--- config.mk ---
export PLATFORM = asap7
export DESIGN_NAME = card_shoe
export DESIGN_NICKNAME = d
export VERILOG_FILES = /design/src/rtl/card_pkg.sv /design/src/rtl/shoe_lfsr.sv /design/src/rtl/card_shoe.sv
export SDC_FILE = /design/constraint.sdc
export NUM_CORES = 1
export LEC_CHECK = 0
export ABC_AREA = 1
export CORE_MARGIN = 1
export CORE_UTILIZATION = 50
export CORNER = WC
export DETAILED_ROUTE_END_ITERATION = 10
export DONT_BUFFER_PORTS = 1
export PLACE_DENSITY_LB_ADDON = 0.25
export SKIP_CTS_REPAIR_TIMING = 1
export SYNTH_ARGS = -nofsm -noshare
export SYNTH_HDL_FRONTEND = slang
export SYNTH_HIERARCHICAL = 1
export SYNTH_MINIMUM_KEEP_SIZE = 0
export SYNTH_SLANG_ARGS = --single-unit
--- constraint.sdc ---
# times in ps, capacitances in fF
create_clock -name clk -period 860 [get_ports clk]
set_clock_uncertainty 20 [all_clocks]
set_input_delay 129 -clock clk [delete_from_list [all_inputs] [get_ports clk]]
set_output_delay 129 -clock clk [all_outputs]
set_load 2 [all_outputs]
--- src/rtl/card_pkg.sv ---
// card_pkg: shared definitions for the card shoe.
//   - shoe_state_t : controller state encoding (S_IDLE, S_FILL, S_PICK, S_PROBE)
//   - RANKS, CARDS_PER_DECK, ACE_VALUE, FACE_VALUE
//   - rank_value() : maps rank 1..13 to its blackjack value 2..11
package card_pkg;

  typedef enum logic [1:0] {
    S_IDLE  = 2'd0,
    S_FILL  = 2'd1,
    S_PICK  = 2'd2,
    S_PROBE = 2'd3
  } shoe_state_t;

  localparam int         RANKS          = 13;
  localparam int         CARDS_PER_DECK = 52;
  localparam logic [3:0] ACE_VALUE      = 4'd11;
  localparam logic [3:0] FACE_VALUE     = 4'd10;

  // Rank 1 is the ace, 11..13 are J/Q/K, everything else is face value.
  function automatic logic [3:0] rank_value(input logic [3:0] rank);
    logic [3:0] value;
    if (rank == 4'd1) begin
      value = ACE_VALUE;
    end else if (rank >= 4'd11) begin
      value = FACE_VALUE;
    end else begin
      value = rank;
    end
    return value;
  endfunction

endpackage

--- src/rtl/shoe_lfsr.sv ---
// shoe_lfsr: free-running 16-bit Fibonacci LFSR, taps 16,14,13,11.
// Also used by the dealer-card generator, so it stays self-contained.
// Ports:
//   clk   in   system clock
//   reset in   asynchronous active-low reset, loads SEED
//   lfsr  out  current LFSR state (advances every clock)
// SEED must be nonzero or the register locks up at zero.
module shoe_lfsr #(
  parameter logic [15:0] SEED = 16'hACE1
) (
  input  logic        clk,
  input  logic        reset,
  output logic [15:0] lfsr
);

  logic feedback_s;

  assign feedback_s = lfsr[15] ^ lfsr[13] ^ lfsr[12] ^ lfsr[10];

  // Shift left, feeding the tap XOR into bit 0.
  always_ff @(posedge clk or negedge reset) begin
    if (!reset) begin
      lfsr <= SEED;
    end else begin
      lfsr <= {lfsr[14:0], feedback_s};
    end
  end

endmodule

--- src/rtl/card_shoe.sv ---
// card_shoe: multi-deck card source answering draw requests without replacement.
// Ports:
//   clk          in   system clock
//   reset        in   asynchronous active-low reset
//   draw_req     in   one-cycle draw request (ignored while busy)
//   shuffle_req  in   one-cycle refill request (ignored while busy)
//   card_valid   out  one-cycle pulse, card/card_rank valid
//   card         out  blackjack value 2..11
//   card_rank    out  rank 1..13 (1=ace, 11..13=J/Q/K)
//   cards_left   out  cards remaining in the shoe
//   busy         out  high whenever the controller is not idle
//   reshuffled   out  one-cycle pulse when a refill completes
// Build option: define SHOE_DETERMINISTIC_EN to start every draw at the ace,
// which deals the shoe in sorted order; the LFSR keeps running but is unused.
module card_shoe
  import card_pkg::*;
#(
  parameter int          NUM_DECKS      = 1,
  parameter int          RESHUFFLE_LEFT = 15,
  parameter logic [15:0] LFSR_SEED      = 16'hACE1
) (
  input  logic       clk,
  input  logic       reset,
  input  logic       draw_req,
  input  logic       shuffle_req,
  output logic       card_valid,
  output logic [3:0] card,
  output logic [3:0] card_rank,
  output logic [7:0] cards_left,
  output logic       busy,
  output logic       reshuffled
);

  localparam logic [4:0] FULL_RANK = 5'(4 * NUM_DECKS);
  localparam logic [7:0] FULL_SHOE = 8'(CARDS_PER_DECK * NUM_DECKS);
  localparam logic [7:0] LOW_MARK  = 8'(RESHUFFLE_LEFT);

  shoe_state_t state_r;
  logic [3:0]  cand_r;
  logic        pend_draw_r;
  logic        valid_pend_r;
  logic [4:0]  count_r [RANKS];
  logic [15:0] lfsr_s;
  logic [3:0]  start_rank_s;
  logic        hit_s;
  logic        low_s;
  logic        unused_lfsr_s;

  shoe_lfsr #(.SEED(LFSR_SEED)) u_lfsr (
    .clk   (clk),
    .reset (reset),
    .lfsr  (lfsr_s)
  );

`ifdef SHOE_DETERMINISTIC_EN
  assign start_rank_s  = 4'd0;
  assign unused_lfsr_s = ^lfsr_s;
`else
  // Fold 13..15 back onto 0..2 so any nibble names a legal rank index.
  assign start_rank_s  = (lfsr_s[3:0] >= 4'd13) ? (lfsr_s[3:0] - 4'd13) : lfsr_s[3:0];
  assign unused_lfsr_s = ^lfsr_s[15:4];
`endif

  assign low_s = (cards_left < LOW_MARK);

  // Does the current candidate rank still have a card left?
  always_comb begin
    hit_s = 1'b0;
    if (cand_r < 4'd13) begin
      hit_s = (count_r[cand_r] != 5'd0);
    end else begin
      hit_s = 1'b0;
    end
  end

  // Controller: idle/fill/pick/probe sequencing, rank counters and outputs.
  always_ff @(posedge clk or negedge reset) begin
    if (!reset) begin
      state_r      <= S_IDLE;
      cand_r       <= 4'd0;
      pend_draw_r  <= 1'b0;
      valid_pend_r <= 1'b0;
      for (int i = 0; i < RANKS; i++) count_r[i] <= FULL_RANK;
      cards_left   <= FULL_SHOE;
      card_valid   <= 1'b0;
      card         <= 4'd0;
      card_rank    <= 4'd0;
      busy         <= 1'b0;
      reshuffled   <= 1'b0;
    end else begin
      // card/card_rank are loaded one cycle before the valid pulse.
      card_valid   <= valid_pend_r;
      valid_pend_r <= 1'b0;
      reshuffled   <= 1'b0;
      case (state_r)
        S_IDLE: begin
          if (shuffle_req) begin
            pend_draw_r <= 1'b0;
            state_r     <= S_FILL;
            busy        <= 1'b1;
          end else if (draw_req) begin
            // Candidate is latched here even on the refill path.
            cand_r      <= start_rank_s;
            pend_draw_r <= low_s;
            state_r     <= low_s ? S_FILL : S_PICK;
            busy        <= 1'b1;
          end else begin
            state_r <= S_IDLE;
            busy    <= 1'b0;
          end
        end
        S_FILL: begin
          for (int i = 0; i < RANKS; i++) count_r[i] <= FULL_RANK;
          cards_left  <= FULL_SHOE;
          reshuffled  <= 1'b1;
          pend_draw_r <= 1'b0;
          state_r     <= pend_draw_r ? S_PICK : S_IDLE;
          busy        <= pend_draw_r;
        end
        S_PICK, S_PROBE: begin
          if (hit_s) begin
            count_r[cand_r] <= count_r[cand_r] - 5'd1;
            cards_left      <= cards_left - 8'd1;
            card_rank       <= cand_r + 4'd1;
            card            <= rank_value(cand_r + 4'd1);
            valid_pend_r    <= 1'b1;
            state_r         <= S_IDLE;
            busy            <= 1'b0;
          end else begin
            // Walk upward through the ranks; the shoe is never empty here.
            cand_r  <= (cand_r == 4'd12) ? 4'd0 : (cand_r + 4'd1);
            state_r <= S_PROBE;
            busy    <= 1'b1;
          end
        end
        default: begin
          state_r <= S_IDLE;
          busy    <= 1'b0;
        end
      endcase
    end
  end

endmodule

---- After elaboration in Yosys (flattened, before gate mapping) ----
Index checks and enable logic that the tools add are counted.
storage, ports and cells
  output and inout bits ................... 19
  bits in read-only memories .............. 0
  bits in latches ......................... 0
  memories kept ........................... 0
  RAM bits ................................ 0
  register bits after elaboration ......... 108
operators by class
  equal/unequal tests ..................... 10
  divide/modulo/power cells ............... 0
  reductions and logical operators ........ 11
  shifts and indexed selects .............. 0
  multipliers ............................. 0
  add/sub/neg operators ................... 4
  mux-type cells .......................... 35
  bitwise operators ....................... 4
  $lt $le $gt $ge ......................... 6
operators by type and width
  operator             count
  $pmux 65 s2          1
  $bwmux 65            1
  $mux 65              1
  $mux 4               7
  $bmux 5 s4           1
  $demux 5 s4          1
  $pmux 8 s2           1
  $mux 5               3
  $mux 2               5
  $mux 1               9
  $ge 4x4->1 const B   2
  $lt 8x4->1 const B   1
  $mux 8               1
  $ne 2x2->1 const B   4
  $pmux 4 s2           1
  $sub 8x1->8 const B  1
  $pmux 2 s3           1
  $reduce_and 2->1     3
  $reduce_bool 2->1    3
  $ge 5x5->1 const B   1
  $lt 5x1->1 const B   1
  $not 4->5            1
  $reduce_bool 5->1    1
  $sub 5x1->5 const B  1
  other kinds (15)     18

---- Longest topological paths before layout ----
Gate-level depths: netlist (run 1).
  word-level depth ........................ 8
  gate-level depth with buffers ........... 14
  gate-level depth less buffers ........... 12

---- By module ----
The synthesis (run 1) kept the hierarchy.
modules (own cells, without submodules)
  module     times used  cells an instance  area each (µm²)
  card_shoe  1           627                84.768
  shoe_lfsr  1           36                 7.305

---- Worst setup path before layout (run 1) ----
OpenSTA, ideal clock, no wires.
  path type ............................... register to register
  start ................................... reg cand_r[2]
  end ..................................... reg count_r[15] in the netlist's numbering
  setup slack ............................. 204.4 ps
  path buffers ............................ 0
  data arrival time ....................... 594.4 ps
  cell stages (with the launch flop) ...... 12
  cells stage by stage .................... DFFASRHQNx1 -> INVx2 -> NAND2x1 -> INVx2 -> AOI21x1 -> NAND2x2 -> NOR2x2 -> NAND2x2 -> NOR2x2 -> OAI21x1 -> NAND2x1 -> OAI21x1
between the ends
  word-level cells in the longest chain between the ends .. 8
  elaborated cells between the ends (all ways) .. 18
  those cells by class .................... add/sub (1); order compare (3); eq/ne (1); mux (9); bitwise (1); reduce/logical (3)
ends and longest elaborated chain
  what                                                                      RTL line                           text
  start: declaration                                                        card_shoe.sv:39                    logic [3:0] cand_r;
  start signal: assignment                                                  card_shoe.sv:103                   cand_r <= start_rank_s;
  start signal: assignment                                                  card_shoe.sv:131                   cand_r <= (cand_r == 4'd12) ? 4'd0 : (cand_r + 4'd1);
  $not 4->5 (not written as such)                                           card_shoe.sv:70, card_shoe.sv:122
  $bmux 5 s4, or another cell as far along                                  card_shoe.sv:70, card_shoe.sv:122
  $mux 5 (not written as such) / $logic_and 1x1->1 (equally long branches)  card_shoe.sv:70, card_shoe.sv:122
  $mux 5, on equally long branches                                          card_shoe.sv:70, card_shoe.sv:122
  $sub 5x1->5, or another cell as far along                                 card_shoe.sv:122                   count_r[cand_r] <= count_r[cand_r] - 5'd1;
  $bwmux 65 / $mux 1 (equally long branches)                                card_shoe.sv:122, card_shoe.sv:69
  $mux 65 / $ne 2x2->1 (equally long branches)                              n/a
  $pmux 65 s2 / $reduce_and 2->1 (equally long branches)                    n/a
  end signal: indexed assignment                                            card_shoe.sv:122
  end: declaration                                                          card_shoe.sv:42                    logic [4:0] count_r [RANKS];
Several ways; a longest one is shown, not always the timed one. The select of a mux whose other input is x is not followed.
A chain may end at the register's enable or synchronous reset.

---- Worst setup path after layout (run 1) ----
  start ................................... reg cand_r[0]
  end ..................................... reg cand_r[0]
between the ends
  word-level cells in the longest chain between the ends .. 8
  elaborated cells between the ends (all ways) .. 14
  those cells by class .................... add/sub (1); order compare (1); eq/ne (2); mux (7); bitwise (1); reduce/logical (2)
ends and longest elaborated chain
  what                                       RTL line         text
  $not 4->5 (not written as such)            card_shoe.sv:70  hit_s = (count_r[cand_r] != 5'd0);
  $bmux 5 s4                                 card_shoe.sv:70
  $mux 5 (not written as such) (2 in a row)  card_shoe.sv:70
  $reduce_bool 5->1                          card_shoe.sv:70
  $mux 1                                     card_shoe.sv:69  if (cand_r < 4'd13) begin
  $ne 2x2->1 (no source line)                n/a
  $reduce_and 4->1 (no source line)          n/a
Several ways; a longest one is shown, not always the timed one. The select of a mux whose other input is x is not followed.

==> run_results.csv, run 1 <==
group,metric,value,unit
setup_path,crit_type,"reg -> reg",
floorplanning,start_util,0.515,
synthesis,yosysWarningCount,33,
synthesis,syn_area,92.0,µm²
placement,io_buffers,0,
setup_path,arrival,862,ps
clock_tree,clock-root-buffer,"BUFx4",
flow_run,drv_cap,0,
finish,n_antenna_cell,0,
global_routing,grt_pass1_wl,2850,µm
floorplanning,die_y,15.6,µm
pwr,peakVddDrop,583,µV
clock_tree,cts_tree,"built",
routing,wl_per_cell,2.04,µm
routing,vias,5930,
global_routing,grt_max_degree,109,
finish,drive_above_1_share,0.0994,
routing,routed_wl,1780,µm
global_routing,gr-usage-m2,0.218,
clock_tree,path_clk_slew,48,ps
sta,worstMarginPinSlew,255,ps
sta,relSlewSlack,0.204,
clock_tree,htreeDepth,3,
run_status,status,"finished clean",
global_routing,grt-ovfl-total,0,
floorplanning,core,179,µm²
clock_tree,cts.sinks,108,
floorplanning,die_area,242,µm²
routing,drt_iter0_markers,100,
routing,via_per_inst,6.79,
pwr,power.density,1330,nW/µm²
sta,hold_violations,0,
placement,place_hpwl,1290,µm
setup_path,cp-start-kind,"flop",
finish,utilization,0.562,
sta,min_period_over_period,0.940,
setup_path,r2r_slack,51,ps
finish,syn_to_final_growth,9.08,%
floorplanning,core.rowCount,49,
setup_path,crit_fanout,26,
clock_tree,clock_latency,100,ps
sta,final_max_slew_viol_count,0,
routing,drtAntennaViolNets,0,
clock_tree,clk_path_buf_depth,2,
sta,fmax,1240,MHz
sta,rsz0062_at_grt,"false",
clock_tree,cts_buffers,9,
setup_path,crit_required,913,ps
sta,period_minus_slack,809,ps
floorplanning,ioPinCount,23,
routing,drc,0,
routing,dr.pass1.iters,4,
sta,tns,0,ps
setup_path,cp-end-kind,"flop",
pwr,p_leak,1130,nW
floorplanning,die_w,15.6,µm
placement,gp_congestion,0.630,
synthesis,synthCells,662,
sta,setup_viol,0,
global_routing,m3_usage,0.187,
min_path,holdCritPathClass,"in -> reg",
global_routing,busiest_layer,"M2",
global_routing,grt_usage,0.0918,
finish,final_nets,774,
global_routing,grt_use_m4,0.0225,
synthesis,syn_avg_cell_area,0.139,µm²
global_routing,grt_pass1_vias,5471,
finish,fillers,951,
-- layout make-up --
cell class | instances | area [µm²] | area share
Tie cell | 108 | 4.72 | 0.0471
Tap cell | 98 | 2.86 | 0.0285
Timing Repair Buffer | 11 | 0.933 | 0.00930
Multi-Input combinational cell | 439 | 44.8 | 0.446
Clock inverter | 5 | 0.729 | 0.00726
Sequential cell | 108 | 40.9 | 0.408
Inverter | 93 | 4.20 | 0.0418
Clock buffer | 11 | 1.20 | 0.0119
-- through the flow --
step,worst slack (ps),hold slack [ps],power [W],cell area [µm²],std cells
4_1_cts,57.2,-33.7,0.000132,100,872
5_1_grt,24.7,1.29,0.000138,100,873
3_5_place_dp,60.3,48.1,0.0000695,98.3,856
3_3_place_gp,80.8,47.5,0.0000695,98.3,856
2_1_floorplan,204,47.2,0.0000696,96.7,768
6_report,51.4,8.16,0.000133,100,873
-- report_power, final --
group | internal (W) | switching, W | total [W] | leakage [nW]
logic | 0.000000180 | 0.00000489 | 0.00000596 | 897
clock network | 0.0000228 | 0.0000406 | 0.0000634 | 29.0
registers | 0.0000637 | 0 | 0.0000639 | 200
total | 0.0000867 | 0.0000455 | 0.000133 | 1130
-- placed cells by master, fill, tap and decap left out, types with 2 or more instances in the layout --
cell,count
NAND2x1,111
OAI21x1,109
DFFASRHQNx1,108
TIEHIx1,108
NOR2x1,92
INVx1,85
AOI21x1,36
AO21x1,20
AND2x2,17
AND3x1,13
XOR2x2,9
BUFx4,9
BUFx2,9
AOI22x1,8
INVx2,7
OA21x2,5
NAND2x2,4
NOR2x2,3
XNOR2x2,2
OAI22x1,2
OR3x1,2
INVx5,2
BUFx3,2
-- layer usage --
| metal | share of wire | wire length (µm) |
|---|---|---|
| M6 | 0 | 0 |
| M4 | 0.088 | 156 |
| M2 | 0.38 | 677 |
| M3 | 0.51 | 903 |
| M7 | 0 | 0 |
| M5 | 0.023 | 41 |
-- state kept, by name, summed over array words and instances (netlist names) --
name,flops
count_r,65
cand_r,4
card,4
pend_draw_r,1
busy,1
cards_left,8
valid_pend_r,1
u_lfsr/lfsr,16
card_valid,1
card_rank,4
state_r,2
reshuffled,1
-- critical path, cell delays in order, from the launching register on --
cell and delay (ps):
DFFASRHQNx1 138, INVx2 131, NOR2x1 93, AOI22x1 38, NAND2x1 20, AO21x1 37, NOR2x1 29, NAND3x1 59
BUFx3 69, OAI21x1 75, NOR2x1 42, AOI21x1 29
-- worst paths after layout --
kind | start | cells past startpoint | to
max in group asynchronous | reset | 1 | cards_left[2]
setup reg to reg | cand_r[0] | 11 | cand_r[0]
setup / recovery | cand_r[0] | 11 | cand_r[0]
hold / removal | draw_req | 2 | busy
min in group asynchronous | reset | 1 | count_r[38]
hold reg to reg | u_lfsr/lfsr[4] | 1 | u_lfsr/lfsr[5]
(Power assumes the default switching activity.)
==> run 2, diff against run 1 <==
Settings changed: CORE_ASPECT_RATIO from default to 1.1.
==> run 2 against run 1 <==
  * The run now ends with max-slew violations unresolved
  * Die area barely moved
  * Global-route usage rose by 0.28 points
  * First-iteration DRC count rose by 41%
  * Combinational power rose by 1%
  * Sequential power barely moved
  * Critical endpoint is now count_r[58]
  * Largest cell class unchanged
==> run_results.csv, run 2 (synthesis gave the netlist of run 1 again) <==
group,metric,value,unit
finish,top_register,"count_r",
routing,dr.pass1.iters,3,
routing,drt_iter0_markers,141,
routing,via_per_inst,6.79,
run_status,status,"finished with violations",
pwr,power.density,1350,nW/µm²
floorplanning,start_util,0.508,
sta,relSlewSlack,-0.266,
min_path,holdCritPathClass,"in -> async",
clock_tree,clock_latency,105,ps
placement,io_buffers,0,
sta,setup_viol,0,
routing,drc,0,
global_routing,grt_pass1_vias,5462,
floorplanning,die_area,242,µm²
sta,worstMarginPinSlew,405,ps
clock_tree,path_clk_slew,53,ps
flow_run,drv_cap,0,
clock_tree,clk_path_buf_depth,2,
finish,largest_reg_flops,65,
floorplanning,core,181,µm²
routing,wl_m3,964,µm
setup_path,crit_type,"reg -> reg",
sta,hold_violations,0,
floorplanning,die_y,16.2,µm
finish,fillers,935,
routing,routed_wl,1820,µm
sta,final_max_slew_viol_count,74,
sta,tns,0,ps
routing,wl_per_cell,2.06,µm
finish,syn_to_final_growth,10.1,%
global_routing,grt_usage,0.0946,
finish,drive_above_1_share,0.101,
global_routing,grt-ovfl-total,0,
finish,final_cell_mix,"NAND2x1, OAI21x1, DFFASRHQNx1, TIEHIx1, NOR2x1",
clock_tree,clock-root-buffer,"BUFx4",
run_status,violations,"max-slew violations",
floorplanning,ioPinCount,23,
global_routing,grt_max_degree,109,
sta,rsz0062_at_grt,"false",
sta,min_period_over_period,0.906,
finish,n_antenna_cell,0,
setup_path,crit_fanout,29,
setup_path,cp-end-kind,"flop",
setup_path,rr_worst_depth,12,
clock_tree,cts_tree,"built",
routing,m2_length,684,µm
clock_tree,cts.sinks,108,
pwr,power,0.000137,W
setup_path,arrival,828,ps
finish,layout_commonest_cell,"NAND2x1",
routing,route.m4.wl,134,µm
global_routing,grt_pass1_wl,2920,µm
pwr,peakVddDrop,782,µV
placement,placed_area,98.4,µm²
setup_path,cp-start-kind,"flop",
finish,final_nets,775,
routing,vias,5972,
pwr,p_leak,1130,nW
floorplanning,die_w,14.9,µm
sta,fmax,1280,MHz
clock_tree,htreeDepth,3,
floorplanning,core.rowCount,52,
placement,place_hpwl,1350,µm
clock_tree,cts_buffers,9,
finish,reg.largest.list,"count_r: 65 flops, u_lfsr/lfsr: 16 flops, cards_left: 8 flops",
finish,fin_area,101,µm²
placement,gp_congestion,0.635,
setup_path,crit_required,909,ps
sta,period_minus_slack,779,ps
routing,drtAntennaViolNets,0,
## run 2: layer usage
metal | global-route usage | share of wire
M2 | 0.218 | 0.38
M3 | 0.199 | 0.53
M4 | 0.0199 | 0.074
M5 | 0.0227 | 0.018
M6 | 0 | 0
M7 | 0 | 0
## run 2: worst max-delay path, cell delays in order (launching register included)
cell         delay (ps)
DFFASRHQNx1         103
BUFx3               102
AND2x4               73
NAND2x2              35
NOR2x1               27
AOI21x1              19
NAND2x1              40
NOR2x1               41
NAND2x2              65
NOR2x2               64
OAI21x1              91
NAND2x1              38
OAI21x1              18
## run 2: cell type report
type,instances,area (µm²),area share
tie,108,4.72,0.0466
multi-input combinational,439,44.8,0.442
inverter,93,4.20,0.0414
tap,104,3.03,0.0299
timing repair buffer,12,1.06,0.0105
clock buffer,9,0.919,0.00906
clock inverter,7,1.68,0.0165
sequential,108,40.9,0.404
## run 2: report_power, final
part           leakage (nW)  switching, W  internal, W
Clock                  31.5     0.0000456    0.0000210
Combinational           900    0.00000490  0.000000226
Sequential              200             0    0.0000637
## run 2: per-stage QoR
step,hold slack (ps),utilization,setup slack (ps),cells
finish,7.34,0.559,80.6,880
global route,17.1,0.559,56.3,880
CTS,-38.7,0.558,83.0,877
global placement,47.6,0.543,115,861
detailed placement,48.4,0.543,94.5,861
floorplan,47.2,-,204,768
## run 2: final timing paths
path | from | to | slack, ps
hold / removal | reset | count_r[31] | 7
setup reg to reg | cand_r[0] | count_r[58] | 81
setup / recovery | cand_r[0] | count_r[58] | 81
min in group clk | shuffle_req | pend_draw_r | 25
hold reg to reg | u_lfsr/lfsr[9] | u_lfsr/lfsr[10] | 46
max in group asynchronous | reset | count_r[57] | 581
==> run 3, diff against run 2 <==
--- a/config.mk
+++ b/config.mk
@@ -13,4 +13,5 @@
 export DETAILED_ROUTE_END_ITERATION = 10
 export DONT_BUFFER_PORTS = 1
+export GPL_TIMING_DRIVEN = 0
 export PLACE_DENSITY_LB_ADDON = 0.25
 export SKIP_CTS_REPAIR_TIMING = 1
==> constraint.sdc (replaced) <==
# times in ps, capacitances in fF
create_clock -name clk -period 860 [get_ports clk]
set_clock_uncertainty 20 [all_clocks]
set_input_delay 0 -clock clk [delete_from_list [all_inputs] [get_ports clk]]
set_output_delay 0 -clock clk [all_outputs]
set_load 2 [all_outputs]
==> run 3 against run 2 <==
  * The flow now finishes without violations
  * Setup slack worse by 13 ps
  * Clock power fell by 3%
  * Non-clock buffer count up 27
  * First-iteration DRC count decreased by 7.1%
  * Maximum frequency down 1.6%
  * Largest cell class unchanged
  * Highest routed layer unchanged
==> run_results.csv, run 3 (synthesis gave the netlist of run 1 again) <==
group,metric,value,unit
run_status,status,"finished clean",
pwr,p_leak,1190,nW
pwr,p_sw,0.0000498,W
sta,fmax,1260,MHz
pwr,pwr-share-clk,0.478,
placement,io_buffers,0,
finish,reg.largest.list,"count_r: 65 flops, u_lfsr/lfsr: 16 flops, cards_left: 8 flops",
clock_tree,cts.sinks,108,
floorplanning,core.rowCount,52,
setup_path,cp-end-kind,"flop",
sta,relSlewSlack,0.175,
routing,routed_wl,1960,µm
flow_run,drv_cap,0,
finish,n_antenna_cell,0,
setup_path,path_buf_inv,2,
min_path,holdCritPathClass,"in -> async",
clock_tree,clock-root-buffer,"BUFx4",
global_routing,grt_max_degree,109,
sta,worstMarginPinSlew,264,ps
finish,fin_area,103,µm²
finish,drive_above_1_share,0.131,
clock_tree,path_clk_slew,52,ps
pwr,p_seq_frac,0.471,
routing,via_per_inst,6.91,
finish,final_cell_mix,"NAND2x1, OAI21x1, DFFASRHQNx1, TIEHIx1, NOR2x1",
finish,layout_commonest_cell,"NAND2x1",
setup_path,cp-start-kind,"flop",
placement,gp_congestion,0.612,
floorplanning,core,181,µm²
sta,tns,0,ps
clock_tree,clk_path_buf_depth,2,
sta,hold_violations,0,
pwr,intPower,0.0000848,W
sta,setup_viol,0,
clock_tree,cts_buffers,9,
finish,largest_reg_flops,65,
pwr,peakVddDrop,675,µV
global_routing,grt_pass1_wl,3040,µm
routing,drtAntennaViolNets,0,
global_routing,grt-ovfl-total,0,
setup_path,crit_chain,"INVx2, NAND2x1, INVx2, AOI21x1, NAND2x2, NOR2x2, NAND2x2, NOR2x2, OAI21x1, NAND2x1, OAI21x1",
setup_path,crit_type,"reg -> reg",
sta,min_period_over_period,0.921,
floorplanning,die_area,242,µm²
global_routing,grt_pass1_vias,5609,
placement,placed_area,99.7,µm²
routing,drc,0,
routing,vias,6268,
floorplanning,start_util,0.508,
pwr,power.density,1310,nW/µm²
clock_tree,htreeDepth,3,
pwr,power_frac_comb,0.051,
setup_path,crit_family,"simple AND/OR/NAND/NOR gates",
routing,wl_per_cell,2.16,µm
setup_path,crit_fanout,10,
setup_path,critPathMaxStageDelay,131,ps
clock_tree,cts_tree,"built",
sta,rsz0062_at_grt,"false",
pwr,power,0.000136,W
clock_tree,clock_latency,104,ps
floorplanning,ioPinCount,23,
finish,final_nets,802,
finish,syn_to_final_growth,12.4,%
routing,dr.pass1.iters,4,
setup_path,crit_required,908,ps
finish,utilization,0.571,
floorplanning,die_w,14.9,µm
placement,place_hpwl,1390,µm
sta,period_minus_slack,792,ps
floorplanning,die_y,16.2,µm
sta,final_max_slew_viol_count,0,
setup_path,crit_slowest_cell,"DFFASRHQNx1",
finish,top_register,"count_r",
global_routing,grt_usage,0.100,
routing,drt_iter0_markers,131,
setup_path,arrival,840,ps
pwr,p_sw_frac,0.367,
## run 3: cell count changes in the layout (fill, tap and decap cells not counted), sizes merged
cell and change:
INV +2, CKINVDC -2, BUF +27
## run 3: cell type report
class	count	area, µm²
plain buffers	20	2.00
clock buffers	9	0.919
clock inverters	7	1.25
fillers	973	77.7
inverters	93	4.20
multi-input cells	439	44.8
flip-flops and latches	108	40.9
well taps	104	3.03
tie cells	108	4.72
repair buffers	19	1.59
## run 3: tightest hold or removal path, stage by stage
cell	delay (ps)
BUFx2	19
BUFx2	23
BUFx2	24
BUFx8	29
BUFx8	83
## run 3: path summary, 6_finish.rpt
kind,slack (ps),end,cells after the start,start
hold / removal,2,count_r[21],5,reset
min in group clk,15,busy,7,draw_req
hold reg to reg,45,u_lfsr/lfsr[12],1,u_lfsr/lfsr[11]
setup reg to reg,68,count_r[9],11,cand_r[2]
max in group asynchronous,673,u_lfsr/lfsr[6],5,reset
setup / recovery,68,count_r[9],11,cand_r[2]
## run 3: per-layer routing
metal	track usage	routed length, µm	vias to the layer above
M1	-	-	2251
M7	0	0	-
M3	0.214	1040	382
M4	0.0213	180	25
M2	0.231	714	3610
M5	0.0207	25	0
M6	0	0	0
## run 3: stage by stage
step	setup WS (ps)	hold slack [ps]	std cells
3_5_place_dp	86.0	-43.9	872
3_3_place_gp	91.2	-47.6	872
5_1_grt	44.1	7.52	907
2_1_floorplan	204	-62.8	768
4_1_cts	76.5	-165	888
6_report	68.1	1.64	907
## run 3: power groups by stage
stage / registers (W) / clock network, W / logic (W)
floorplan: 0.0000662 / 0 / 0.00000335
global placement: 0.0000662 / 0 / 0.00000335
detailed placement: 0.0000662 / 0 / 0.00000335
CTS: 0.0000639 / 0.0000655 / 0.00000335
global route: 0.0000639 / 0.0000690 / 0.00000754
finish: 0.0000639 / 0.0000649 / 0.00000698
